File: config.mk
export PLATFORM = ihp-sg13g2
export DESIGN_NAME = ahb_master_if
export DESIGN_NICKNAME = d
export VERILOG_FILES = /design/src/rtl/ahb_pkg.sv /design/src/rtl/ahb_master_if.sv
export SDC_FILE = /design/constraint.sdc
export NUM_CORES = 1
export LEC_CHECK = 0
export BUFFER_PORTS_ARGS = -buffer_cell sg13g2_buf_1
export CAP_MARGIN = 0
export CORE_MARGIN = 20
export CORE_UTILIZATION = 52
export CTS_BUF_LIST = sg13g2_buf_16
export DETAILED_ROUTE_END_ITERATION = 12
export PLACE_DENSITY_LB_ADDON = 0.15
export SYNTH_ARGS = -nofsm -noshare
export SYNTH_HDL_FRONTEND = slang
export SYNTH_SLANG_ARGS = --single-unit
File: constraint.sdc
create_clock -name hclk -period 2.3 [get_ports hclk]
set_input_delay 0.115 -clock hclk [delete_from_list [all_inputs] [get_ports hclk]]
set_output_delay 0.115 -clock hclk [all_outputs]
set_load 0.005 [all_outputs]
File: src/rtl/ahb_pkg.sv
// Shared AHB encodings and the master-interface FSM state type.
package ahb_pkg;

  typedef enum logic [1:0] {
    HTRANS_IDLE   = 2'b00,
    HTRANS_BUSY   = 2'b01,
    HTRANS_NONSEQ = 2'b10,
    HTRANS_SEQ    = 2'b11
  } htrans_t;

  localparam logic HRESP_OKAY  = 1'b0;
  localparam logic HRESP_ERROR = 1'b1;

  typedef enum logic [2:0] {
    ST_IDLE,
    ST_REQ,
    ST_ADDR,
    ST_DATA,
    ST_SPLIT_WAIT,
    ST_RESP
  } state_t;

  localparam int TIMEOUT_W = 5;

endpackage

File: src/rtl/ahb_master_if.sv
// Single-transfer AHB master: turns one local command into one NONSEQ transfer,
// with split/reissue handling, data-phase timeout and a one-cycle response pulse.
module ahb_master_if
  import ahb_pkg::*;
#(
  parameter int TIMEOUT_CYCLES = 16,
  parameter int MAX_RETRY      = 3
) (
  input  logic        hclk,
  input  logic        hresetn,
  input  logic        cmd_valid,
  output logic        cmd_ready,
  input  logic        cmd_write,
  input  logic [31:0] cmd_addr,
  input  logic [31:0] cmd_wdata,
  output logic        rsp_valid,
  output logic [31:0] rsp_rdata,
  output logic        rsp_error,
  output logic        hbusreq,
  input  logic        hgrant,
  output logic [31:0] haddr,
  output logic [1:0]  htrans,
  output logic        hwrite,
  output logic [31:0] hwdata,
  input  logic        hready,
  input  logic        hresp,
  input  logic [31:0] hrdata,
  input  logic        split_in,
  input  logic        valid_aft_split_in
);

  localparam int RW = (MAX_RETRY < 1) ? 1 : $clog2(MAX_RETRY + 1);
  localparam logic [RW-1:0]        RETRY_LIMIT = RW'(MAX_RETRY);
  localparam logic [TIMEOUT_W-1:0] TO_LIMIT    = TIMEOUT_W'(TIMEOUT_CYCLES);
  localparam logic [TIMEOUT_W-1:0] TO_MAX      = '1;

  state_t                 state_q, state_d;
  logic                   write_q, write_d;
  logic [31:0]            addr_q, addr_d;
  logic [31:0]            wdata_q, wdata_d;
  logic [31:0]            rdata_q, rdata_d;
  logic                   err_q, err_d;
  logic [RW-1:0]          retry_q, retry_d;
  logic [TIMEOUT_W-1:0]   to_q, to_d;
  logic [TIMEOUT_W-1:0]   to_inc;
  logic                   live_q;

  // live_q keeps cmd_ready low until the first clock edge after reset release.
  always_ff @(posedge hclk or negedge hresetn) begin
    if (!hresetn) begin
      state_q <= ST_IDLE;
      write_q <= 1'b0;
      addr_q  <= '0;
      wdata_q <= '0;
      rdata_q <= '0;
      err_q   <= 1'b0;
      retry_q <= '0;
      to_q    <= '0;
      live_q  <= 1'b0;
    end else begin
      state_q <= state_d;
      write_q <= write_d;
      addr_q  <= addr_d;
      wdata_q <= wdata_d;
      rdata_q <= rdata_d;
      err_q   <= err_d;
      retry_q <= retry_d;
      to_q    <= to_d;
      live_q  <= 1'b1;
    end
  end

  always_comb begin
    state_d = state_q;
    write_d = write_q;
    addr_d  = addr_q;
    wdata_d = wdata_q;
    rdata_d = rdata_q;
    err_d   = err_q;
    retry_d = retry_q;
    to_d    = to_q;
    to_inc  = (to_q == TO_MAX) ? to_q : to_q + TIMEOUT_W'(1);

    case (state_q)
      ST_IDLE: begin
        if (cmd_valid && live_q) begin
          write_d = cmd_write;
          addr_d  = cmd_addr;
          wdata_d = cmd_wdata;
          err_d   = 1'b0;
          retry_d = '0;
          to_d    = '0;
          state_d = ST_REQ;
        end
      end
      ST_REQ: begin
        if (hgrant) state_d = ST_ADDR;
      end
      ST_ADDR: begin
        if (hready) state_d = ST_DATA;
      end
      ST_DATA: begin
        // Error response outranks split, which outranks normal completion.
        if (hresp == HRESP_ERROR) begin
          err_d   = 1'b1;
          state_d = ST_RESP;
        end else if (split_in) begin
          if (retry_q == RETRY_LIMIT) begin
            err_d   = 1'b1;
            state_d = ST_RESP;
          end else begin
            retry_d = retry_q + RW'(1);
            state_d = ST_SPLIT_WAIT;
          end
        end else if (hready) begin
          err_d = 1'b0;
          if (!write_q) rdata_d = hrdata;
          state_d = ST_RESP;
        end else begin
          to_d = to_inc;
          if (to_inc == TO_LIMIT) begin
            err_d   = 1'b1;
            state_d = ST_RESP;
          end
        end
      end
      ST_SPLIT_WAIT: begin
        if (valid_aft_split_in) begin
          to_d    = '0;
          state_d = ST_REQ;
        end
      end
      ST_RESP: state_d = ST_IDLE;
      default: state_d = ST_IDLE;
    endcase
  end

  assign cmd_ready = (state_q == ST_IDLE) && live_q;
  assign hbusreq   = (state_q == ST_REQ) || (state_q == ST_ADDR);
  assign htrans    = (state_q == ST_ADDR) ? HTRANS_NONSEQ : HTRANS_IDLE;
  assign haddr     = addr_q;
  assign hwrite    = write_q;
  assign hwdata    = wdata_q;
  assign rsp_valid = (state_q == ST_RESP);
  assign rsp_error = (state_q == ST_RESP) && err_q;
  assign rsp_rdata = rdata_q;

endmodule

Word-level counts from Yosys, hierarchy flattened
Cells that the tools add are included.

word-level totals
  word-level logic and storage cells = 76
  memory bits (writable) = 0
  ROM bits = 0
  register bits = 109
  memories = 0
  bits in latches = 0
  output and inout bits = 103

operators by class
  magnitude comparators = 0
  div/mod/pow operators = 0
  reductions and logical operators = 13
  eq/ne operators = 19
  multiplexer cells = 30
  multipliers = 0
  add/subtract/negate cells = 2
  shift operators = 0
  bitwise logic cells = 3

operators by type and width
  kind                                                             number
  5-bit 2-to-1 mux                                                 6
  3-bit 2-to-1 mux                                                 8
  2-bit inequality test, second input constant                     9
  3-bit case mux with 5 select lines                               1
  5-bit case mux with 3 select lines                               1
  5-bit AND reduction                                              3
  5-bit == test, second input constant                             2
  2-bit 2-to-1 mux                                                 5
  1-bit 2-to-1 mux                                                 7
  3-bit by 2-bit == test with 1-bit output, second input constant  2
  3-bit == test, second input constant                             2
  6-bit AND reduction                                              1
  5-bit by 1-bit adder with 5-bit output, second input constant    1
  5-bit inequality test, second input constant                     1
  4-bit inequality test, second input constant                     1
  2-bit case mux with 2 select lines                               1
  4-bit AND reduction                                              1
  3-bit by 1-bit == test with 1-bit output, second input constant  1
  1-bit logical AND                                                3
  3-bit logical NOT                                                1
  1-bit inverter                                                   3
  3-bit nonzero test                                               1
  2-bit by 1-bit adder with 2-bit output, second input constant    1
  2-bit == test, second input constant                             1
  4 further kinds                                                  4

Depth between registers and ports, before layout
Gate-level depths: netlist of run 1.

  depth in word-level cells = 8
  depth in mapped cells = 8
  mapped depth without buffers = 5

Worst setup path after synthesis of run 1
OpenSTA, ideal clock, no wires.

  path type = reg2reg
  start point = register state_q[0]
  end point = register addr_q[0] (netlist: haddr[0])
  arrival = 0.982 ns
  library setup time = 0.122 ns
  slack = 1.197 ns
  path buffers = 4
  clock period less this slack = 1.103 ns
  cell stages (with the launch flop) = 8
  cells stage by stage = dfrbpq_1 > buf_4 > or2_1 > buf_1 > nor3_2 > buf_4 > buf_8 > mux2_1

between the ends
  cells in the longest elaborated chain, start to end = 2

ends and longest elaborated chain
  element                               line                 source
  start, declared                       ahb_master_if.sv:37  state_t state_q, state_d;
  start signal, assigned                ahb_master_if.sv:61  state_q <= state_d;
  3-bit logical NOT                     ahb_master_if.sv:84  case (state_q)
  2-bit AND reduction (no source line)  --
  end signal, assigned                  ahb_master_if.sv:63  addr_q <= addr_d;
  end, declared                         ahb_master_if.sv:39  logic [31:0] addr_q, addr_d;

Every way passes these cells.
A chain may end at the register's enable or synchronous reset.

Worst setup path after layout of run 1
  start point = register state_q[0]
  end point = register rdata_q[10] (netlist: rsp_rdata[10])

between the ends
  cells in the longest elaborated chain, start to end = 2

ends and longest elaborated chain
  element                                   line                 source
  3-bit by 2-bit == test with 1-bit output  ahb_master_if.sv:84
  5-bit AND reduction (no source line)      --
  end signal, assigned                      ahb_master_if.sv:65  rdata_q <= rdata_d;
  end, declared                             ahb_master_if.sv:41  logic [31:0] rdata_q, rdata_d;

Every way passes these cells.

==> results.json, run 1 <==
{
  "die-area_sq_um": 26900,
  "postLayoutCoreUtil": 0.691,
  "outcome": "finished with violations",
  "synthCells": 300,
  "overflow": 0,
  "seq_power_share": 0.577,
  "grt_pass1_wl_mm": 24.6,
  "dr.pass1.iters": 4,
  "cp.arrival_ns": 1.63,
  "cp-end-kind": "flop",
  "p_per_area_nw_per_um2": 688,
  "clkPwrFrac": 0.223,
  "dp_hpwl_mm": 14.0,
  "final.setup_skew_ns": 0.00550,
  "path_clk_slew_ns": 0.03,
  "cp-start-kind": "flop",
  "gr-usage-all-layers": 0.0822,
  "fin_area_sq_um": 10400,
  "die_x_microns": 164,
  "setup_viol": 0,
  "p_sw_frac": 0.197,
  "dieHeight_microns": 164,
  "num-nets-final": 649,
  "cts_num_sinks": 109,
  "maxSlewViolCount": 0,
  "tightest_slew_ns": 0.311,
  "violations": "fanout limit",
  "relSlewSlack": 0.876,
  "intPower_mw": 5.72,
  "cp.required_ns": 2.39,
  "cts_hold_buf": 0,
  "area_growth_syn_to_layout_pct": 29.3,
  "initial_core_util": 0.535,
  "synthTopCellsByArea": "dfrbpq_1 67%, mux2_1 22%, o21ai_1 1.2%",
  "cts_tree": "done",
  "finalSetupTns_ns": 0,
  "avgSynthCellArea_sq_um": 26.7,
  "drv_cap": 0,
  "synthTopCellsByCount": "109 x dfrbpq_1, 98 x mux2_1, 11 x o21ai_1, 9 x a21oi_1, 9 x nor2_1",
  "ys_dominant_reg_cell": "dfrbpq_1",
  "synth_top_area_cell": "dfrbpq_1",
  "grt_max_degree": 17,
  "critPathMaxFanout": 8,
  "place.gp.congestion": 0.552,
  "cts_resized": 0,
  "fillerInstances": 662,
  "grt_pass1_vias": 3368,
  "fmax_mhz": 652,
  "drt_iter0_markers": 97,
  "synth_top_area_frac": 0.667,
  "vias": 3017,
  "numCtsBuffers": 17,
  "drv_fanout": 1,
  "min_period_over_period": 0.666,
  "rsz0062_at_grt": "false",
  "hold_viol": 0,
  "pin_count": 208,
  "n_tap_cell": 0,
  "drc": 0,
  "drive_gt1_frac": 0.0459,
  "cts_buffer_depth": 2,
  "wl_per_cell_microns": 30.5,
  "clkLatencyLatePin_ns": 0.21,
  "p_leak_nw": 365,
  "coreArea_sq_um": 15000,
  "ys_ff_latch": 109,
  "synth_warnings": 1,
  "diodes": 0,
  "drt-total-wl_mm": 16.6,
  "path_class": "reg2reg",
  "rows": 32,
  "synth_nets": 405,
  "root_buffer": "buf_16",
  "p_comb_frac": 0.201,
  "vias_per_cell": 5.54,
  "dpl-instance-area_sq_um": 9570,
  "syn-cell-area_sq_um": 8010,
  "p_sw_mw": 1.40,
  "finalPower_mw": 7.12,
  "post-cts-setup-buffers": 0,
  "synth.most_common_cell": "dfrbpq_1",
  "yosysUniqueCellTypes": 25,
  "detail-route-antenna-nets": 0,
  "htreeDepth": 4,
  "hold_path.class": "in2reg",
  "min_period_ns": 1.53,
  "antenna_found_initial": 0,
  "portBuffers": 206,
  "irDropWorstVdd_mv": 5.75,
  "synth_seq_area_share": 0.667
}
stage by stage:
step / worst slack (ns) / std cells / hold slack [ns]
2_1_floorplan: 1.20 / 300 / 0.212
3_3_place_gp: 0.821 / 525 / 0.284
3_5_place_dp: 0.733 / 525 / 0.291
4_1_cts: 0.737 / 545 / 0.0684
5_1_grt: 0.621 / 545 / 0.0720
6_report: 0.767 / 545 / 0.0901
kinds of logic (layout without fill, tap and decap cells):
kind of cell	Yosys count	in the layout	synth area share
buffers and inverters	25	270	0.0315
XOR/XNOR	1	1	0.00181
other	2	2	0.00181
AO/OA/AOI/OAI	24	24	0.0283
AND/OR/NAND/NOR	41	41	0.0478
flip-flops	109	109	0.667
multiplexers	98	98	0.222
layout by cell type (no fill, tap or decap):
cell and n:
buf_1 236, dfrbpq_1 109, mux2_1 98, buf_16 17, inv_1 11, o21ai_1 11
nor2_1 9, a21oi_1 9, buf_2 6, nor2b_1 5, nand2b_1 5, and2_1 5
nand2_1 5, nand3b_1 3, nand3_1 3, a22oi_1 3, or2_1 2, nor3_2 2
xnor2_1 1, or4_1 1, and4_1 1, a21o_1 1, tielo 1, tiehi 1
worst max-delay path: stages (launching register included):
cell and delay [ns]:
dfrbpq_1 0.26, nand3b_1 0.26, nor3_2 0.32, buf_2 0.19, buf_1 0.18, mux2_1 0.20
layout make-up:
| class | count | area, sq um | area share |
|---|---|---|---|
| tie | 2 | 14.5 | 0.00140 |
| clock inverter | 3 | 16.3 | 0.00158 |
| clock buffer | 17 | 771 | 0.0745 |
| timing repair buffer | 242 | 1770 | 0.171 |
| inverter | 8 | 43.5 | 0.00421 |
| sequential | 109 | 5340 | 0.516 |
| multi-input combinational | 164 | 2400 | 0.232 |
power by group through the flow:
| stage | Combinational, mW | Sequential (mW) | Clock [mW] |
|---|---|---|---|
| 2_1_floorplan | 0.762 | 4.09 | 0 |
| 5_1_grt | 1.58 | 4.18 | 1.66 |
| 3_3_place_gp | 1.43 | 4.13 | 0 |
| 4_1_cts | 1.47 | 4.12 | 1.61 |
| 6_report | 1.43 | 4.11 | 1.59 |
| 3_5_place_dp | 1.45 | 4.14 | 0 |
routing by layer:
metal | track usage | vias up | routed length (microns)
Metal1 | - | 1615 | -
Metal2 | 0.213 | 1382 | 9390
Metal3 | 0.126 | 20 | 7180
Metal4 | 0 | 0 | 57
Metal5 | 0 | - | 0
registers in the layout (all words and copies together) (netlist names):
signal / flops
hwrite: 1
retry_q: 2
hwdata: 32
state_q: 3
haddr: 32
rsp_rdata: 32
live_q: 1
err_q: 1
to_q: 5
final timing paths:
kind                                      end  slack (ns)  depth (start not counted)     startpoint
worst max register to register  rsp_rdata[10]        0.77                          5     state_q[0]
worst min register to register     retry_q[0]        0.29                          1     retry_q[0]
min in group asynchronous           haddr[19]        0.17                          1        hresetn
worst max-delay path            rsp_rdata[10]        0.77                          5     state_q[0]
max in group asynchronous       rsp_rdata[10]        1.39                          4        hresetn
worst min-delay path               hwdata[31]        0.09                          2  cmd_wdata[31]
No activity file was read; power rests on OpenSTA's default activity.
==> inputs of run 2 (changes only) <==
CORE_UTILIZATION = 44   (was 52)
clock period = 1.4 ns   (was 2.3 ns; I/O delays follow)
==> run 2 against run 1 <==
Net effect:
- the flow still finishes with violations (fanout limit)
- first-iteration DRC count is 31% higher
- global-route usage is 0.69 points lower
- sequential cell count stayed put
- non-clock buffer count is 8 higher
- count of clock-buffer cells in the layout stayed put
- clock skew is 0.0021 ns lower
- design area is 1.2% higher
- cell count is 1.5% higher
- critical endpoint is now to_q[2]
==> results.json, run 2 (synthesis gave the netlist of run 1 again) <==
{
  "p_comb_frac": 0.203,
  "rows": 34,
  "num-nets-final": 657,
  "path_class": "reg2reg",
  "cp.required_ns": 1.48,
  "relSlewSlack": 0.855,
  "diodes": 0,
  "drc": 0,
  "pin_count": 208,
  "dp.cells": 533,
  "final_cells": 553,
  "dr.pass1.iters": 4,
  "initial_core_util": 0.464,
  "drt_iter0_markers": 127,
  "final.setup_skew_ns": 0.00340,
  "cts_resized": 0,
  "post-cts-setup-buffers": 0,
  "clkLatencyLatePin_ns": 0.21,
  "metal2Wirelength_mm": 9.32,
  "drive_gt1_frac": 0.0615,
  "fmax_mhz": 781,
  "detail-route-antenna-nets": 0,
  "root_buffer": "buf_16",
  "cp-start-kind": "flop",
  "wl_metal4_microns": 206,
  "antenna_found_initial": 0,
  "dieHeight_microns": 175,
  "dpl-instance-area_sq_um": 9690,
  "numCtsBuffers": 17,
  "postLayoutCoreUtil": 0.606,
  "wl_metal3_mm": 7.70,
  "min_period_over_period": 0.915,
  "p_sw_mw": 2.33,
  "fin_area_sq_um": 10500,
  "violations": "fanout limit",
  "place.gp.congestion": 0.582,
  "cts_hold_buf": 0,
  "gr-usage-all-layers": 0.0753,
  "p_leak_nw": 497,
  "overflow": 0,
  "final_common_cell": "buf_1",
  "area_growth_syn_to_layout_pct": 30.8,
  "outcome": "finished with violations",
  "finalSetupTns_ns": 0,
  "critPathMaxFanout": 8,
  "cp.arrival_ns": 1.36,
  "min_period_ns": 1.28,
  "cp-end-kind": "flop",
  "grt_max_degree": 17,
  "cts_tree": "done",
  "rsz0062_at_grt": "false",
  "cts_num_sinks": 109,
  "seq_power_share": 0.575,
  "die_x_microns": 175,
  "drv_fanout": 1,
  "die-area_sq_um": 30600,
  "path_clk_slew_ns": 0.03,
  "p_sw_frac": 0.198,
  "layout_common_cells": "235 x buf_1, 109 x dfrbpq_1, 98 x mux2_1",
  "coreArea_sq_um": 17300,
  "htreeDepth": 4,
  "cts_buffer_depth": 2,
  "tightest_slew_ns": 0.363,
  "p_per_area_nw_per_um2": 1120,
  "drv_cap": 0,
  "clkPwrFrac": 0.223,
  "vias_per_cell": 5.51,
  "intPower_mw": 9.42,
  "n_tap_cell": 0,
  "drt-total-wl_mm": 17.2,
  "setup_viol": 0,
  "hold_path.class": "in2reg",
  "wl_per_cell_microns": 31.1,
  "dp_hpwl_mm": 14.6,
  "grt_pass1_wl_mm": 25.3,
  "irDropWorstVdd_mv": 9.61,
  "grt_pass1_vias": 3374,
  "portBuffers": 206,
  "hold_viol": 0,
  "maxSlewViolCount": 0,
  "vias": 3047
}
==> run 2: layout make-up <==
class	instances	area, sq um
clock inverter	3	16.3
clock buffer	17	771
tie	2	14.5
inverter	8	43.5
timing repair buffer	250	1890
multi-input combinational	164	2400
sequential	109	5340
fill	858	6800
==> run 2: critical path, stage by stage (launching register included) <==
cell and delay, ns:
dfrbpq_1 0.27, nand3b_1 0.24, or4_1 0.24, o21ai_1 0.17, nand3_1 0.15, a22oi_1 0.09
==> run 2: power by group through the flow <==
| stage | logic (mW) | clock network, mW | registers (mW) |
|---|---|---|---|
| final | 2.38 | 2.62 | 6.75 |
| after global routing | 2.63 | 2.74 | 6.89 |
| after global placement | 2.42 | 0 | 6.77 |
| after floorplan | 1.25 | 0 | 6.73 |
| after CTS | 2.45 | 2.65 | 6.78 |
| after detailed placement | 2.44 | 0 | 6.80 |
==> run 2: path summary, 6_finish.rpt <==
kind                         startpoint  cells past startpoint    endpoint  slack, ns
max in group asynchronous       hresetn                      3   haddr[31]       0.74
min in group asynchronous       hresetn                      2  state_q[1]       0.21
setup / recovery             state_q[0]                      5     to_q[2]       0.12
hold / removal             cmd_addr[24]                      2   haddr[24]       0.05
setup reg to reg             state_q[0]                      5     to_q[2]       0.12
hold reg to reg              retry_q[0]                      1  retry_q[0]       0.30
==> run 2: metrics by stage <==
stage	power [mW]	hold slack (ns)	setup slack (ns)
floorplan	7.98	0.167	0.297
global route	12.3	0.0279	0.0149
global placement	9.19	0.257	0.197
CTS	11.9	0.0251	0.112
finish	11.8	0.0453	0.119
detailed placement	9.24	0.259	0.125
==> run 2: metal layers <==
metal	vias up	share of wire	track usage
Metal1	1627	-	-
Metal2	1382	0.54	0.189
Metal3	38	0.45	0.120
Metal4	0	0.012	0
Metal5	-	0	0
==> inputs of run 3 (changes only) <==
CORE_UTILIZATION = 52   (was 44)
clock period = 1.65 ns   (was 1.4 ns; I/O delays follow)
==> run 3 against run 2 <==
Net effect:
- via count fell by 1.7%
- the flow still finishes with violations (fanout limit)
- power fell by 15%
- critical path depth rose by 1
- routed wire length fell by 2.1%
- worst hold slack improved by 0.0073 ns
- largest power group unchanged
- count of clock-buffer cells in the layout did not move
==> results.json, run 3 (synthesis gave the netlist of run 1 again) <==
{
  "maxSlewViolCount": 0,
  "numCtsBuffers": 17,
  "drt_iter0_markers": 98,
  "dp.cells": 530,
  "diodes": 0,
  "cts_hold_buf": 0,
  "coreArea_sq_um": 15000,
  "detail-route-antenna-nets": 0,
  "htreeDepth": 4,
  "final.setup_skew_ns": 0.0128,
  "num-nets-final": 654,
  "fillerInstances": 673,
  "fin_area_sq_um": 10400,
  "initial_core_util": 0.535,
  "cp-end-kind": "flop",
  "path_clk_slew_ns": 0.03,
  "grt_max_degree": 17,
  "cts_resized": 0,
  "portBuffers": 206,
  "fin_ws_ns": 0.289,
  "drc": 0,
  "p_per_area_nw_per_um2": 956,
  "finalSetupTns_ns": 0,
  "pre_cts_slack_ns": 0.302,
  "r2r_setup_slack_ns": 0.29,
  "min_period_over_period": 0.825,
  "final_cells": 550,
  "cts_tree": "done",
  "die_x_microns": 164,
  "relSlewSlack": 0.874,
  "pin_count": 208,
  "grt_pass1_vias": 3362,
  "rows": 32,
  "wl_per_cell_microns": 30.7,
  "antenna_found_initial": 0,
  "grt_util_metal3": 0.125,
  "drv_cap": 0,
  "wl_metal4_microns": 73,
  "post-cts-setup-buffers": 0,
  "top_usage_layer": "Metal2",
  "tightest_slew_ns": 0.317,
  "dieHeight_microns": 164,
  "cp.arrival_ns": 1.45,
  "finalPower_mw": 9.96,
  "outcome": "finished with violations",
  "vias_per_cell": 5.45,
  "root_buffer": "buf_16",
  "hold_path.class": "in2reg",
  "metal4_usage": 0,
  "overflow": 0,
  "fmax_mhz": 735,
  "use_metal2": 0.223,
  "layout_common_cells": "241 x buf_1, 109 x dfrbpq_1, 98 x mux2_1",
  "die-area_sq_um": 26900,
  "gr-usage-all-layers": 0.0842,
  "p_leak_nw": 359,
  "area.sequential_sq_um": 5340,
  "area_growth_syn_to_layout_pct": 30.1,
  "cts_num_sinks": 109,
  "clkLatencyLatePin_ns": 0.22,
  "dp_hpwl_mm": 14.1,
  "cts_buffer_depth": 2,
  "place.gp.congestion": 0.559,
  "drt-total-wl_mm": 16.9,
  "multi_input_area_sq_um": 2400,
  "min_period_ns": 1.36,
  "cp-start-kind": "flop",
  "metal2Wirelength_mm": 9.60,
  "drv_fanout": 1,
  "vias": 2996,
  "hold_slack_ns": 0.0525,
  "n_tap_cell": 0,
  "grt_pass1_wl_mm": 24.9,
  "drive_gt1_frac": 0.0455,
  "path_class": "reg2reg",
  "postLayoutCoreUtil": 0.695,
  "violations": "fanout limit",
  "dpl-instance-area_sq_um": 9630,
  "hold_viol": 0,
  "critPathMaxFanout": 8,
  "rsz0062_at_grt": "false",
  "dr.pass1.iters": 4,
  "wl_metal3_mm": 7.19,
  "cp.required_ns": 1.74,
  "final_common_cell": "buf_1",
  "irDropWorstVdd_mv": 14.9,
  "setup_viol": 0
}
==> run 3: worst paths after layout <==
path	startpoint	endpoint	cells past startpoint
hold reg to reg	err_q	err_q	2
min in group asynchronous	hresetn	haddr[19]	1
setup reg to reg	state_q[1]	hwdata[10]	6
setup / recovery	state_q[1]	hwdata[10]	6
max in group asynchronous	hresetn	hwdata[28]	3
hold / removal	hrdata[19]	rsp_rdata[19]	2
==> run 3: layout make-up <==
class	count	area share
clock buffers	17	0.0740
tie cells	2	0.00139
flip-flops and latches	109	0.513
repair buffers	247	0.176
clock inverters	3	0.00157
multi-input cells	164	0.231
inverters	8	0.00418
==> run 3: worst max-delay path, cell delays in order, from the launching register on <==
cell and delay [ns]:
dfrbpq_1 0.17, buf_1 0.13, or2_1 0.19, nor3_2 0.15, buf_4 0.16, buf_1 0.21
mux2_1 0.21
==> run 3: where the power goes <==
part	switching, mW	total (mW)	internal, mW
Combinational	0.842	2.02	1.17
Clock	0.707	2.20	1.49
Sequential	0.420	5.74	5.32
==> run 3: metal layers <==
metal,vias to the layer above,share of wire
Metal5,-,0
Metal4,0,0.0043
Metal3,21,0.43
Metal2,1346,0.57
Metal1,1629,-
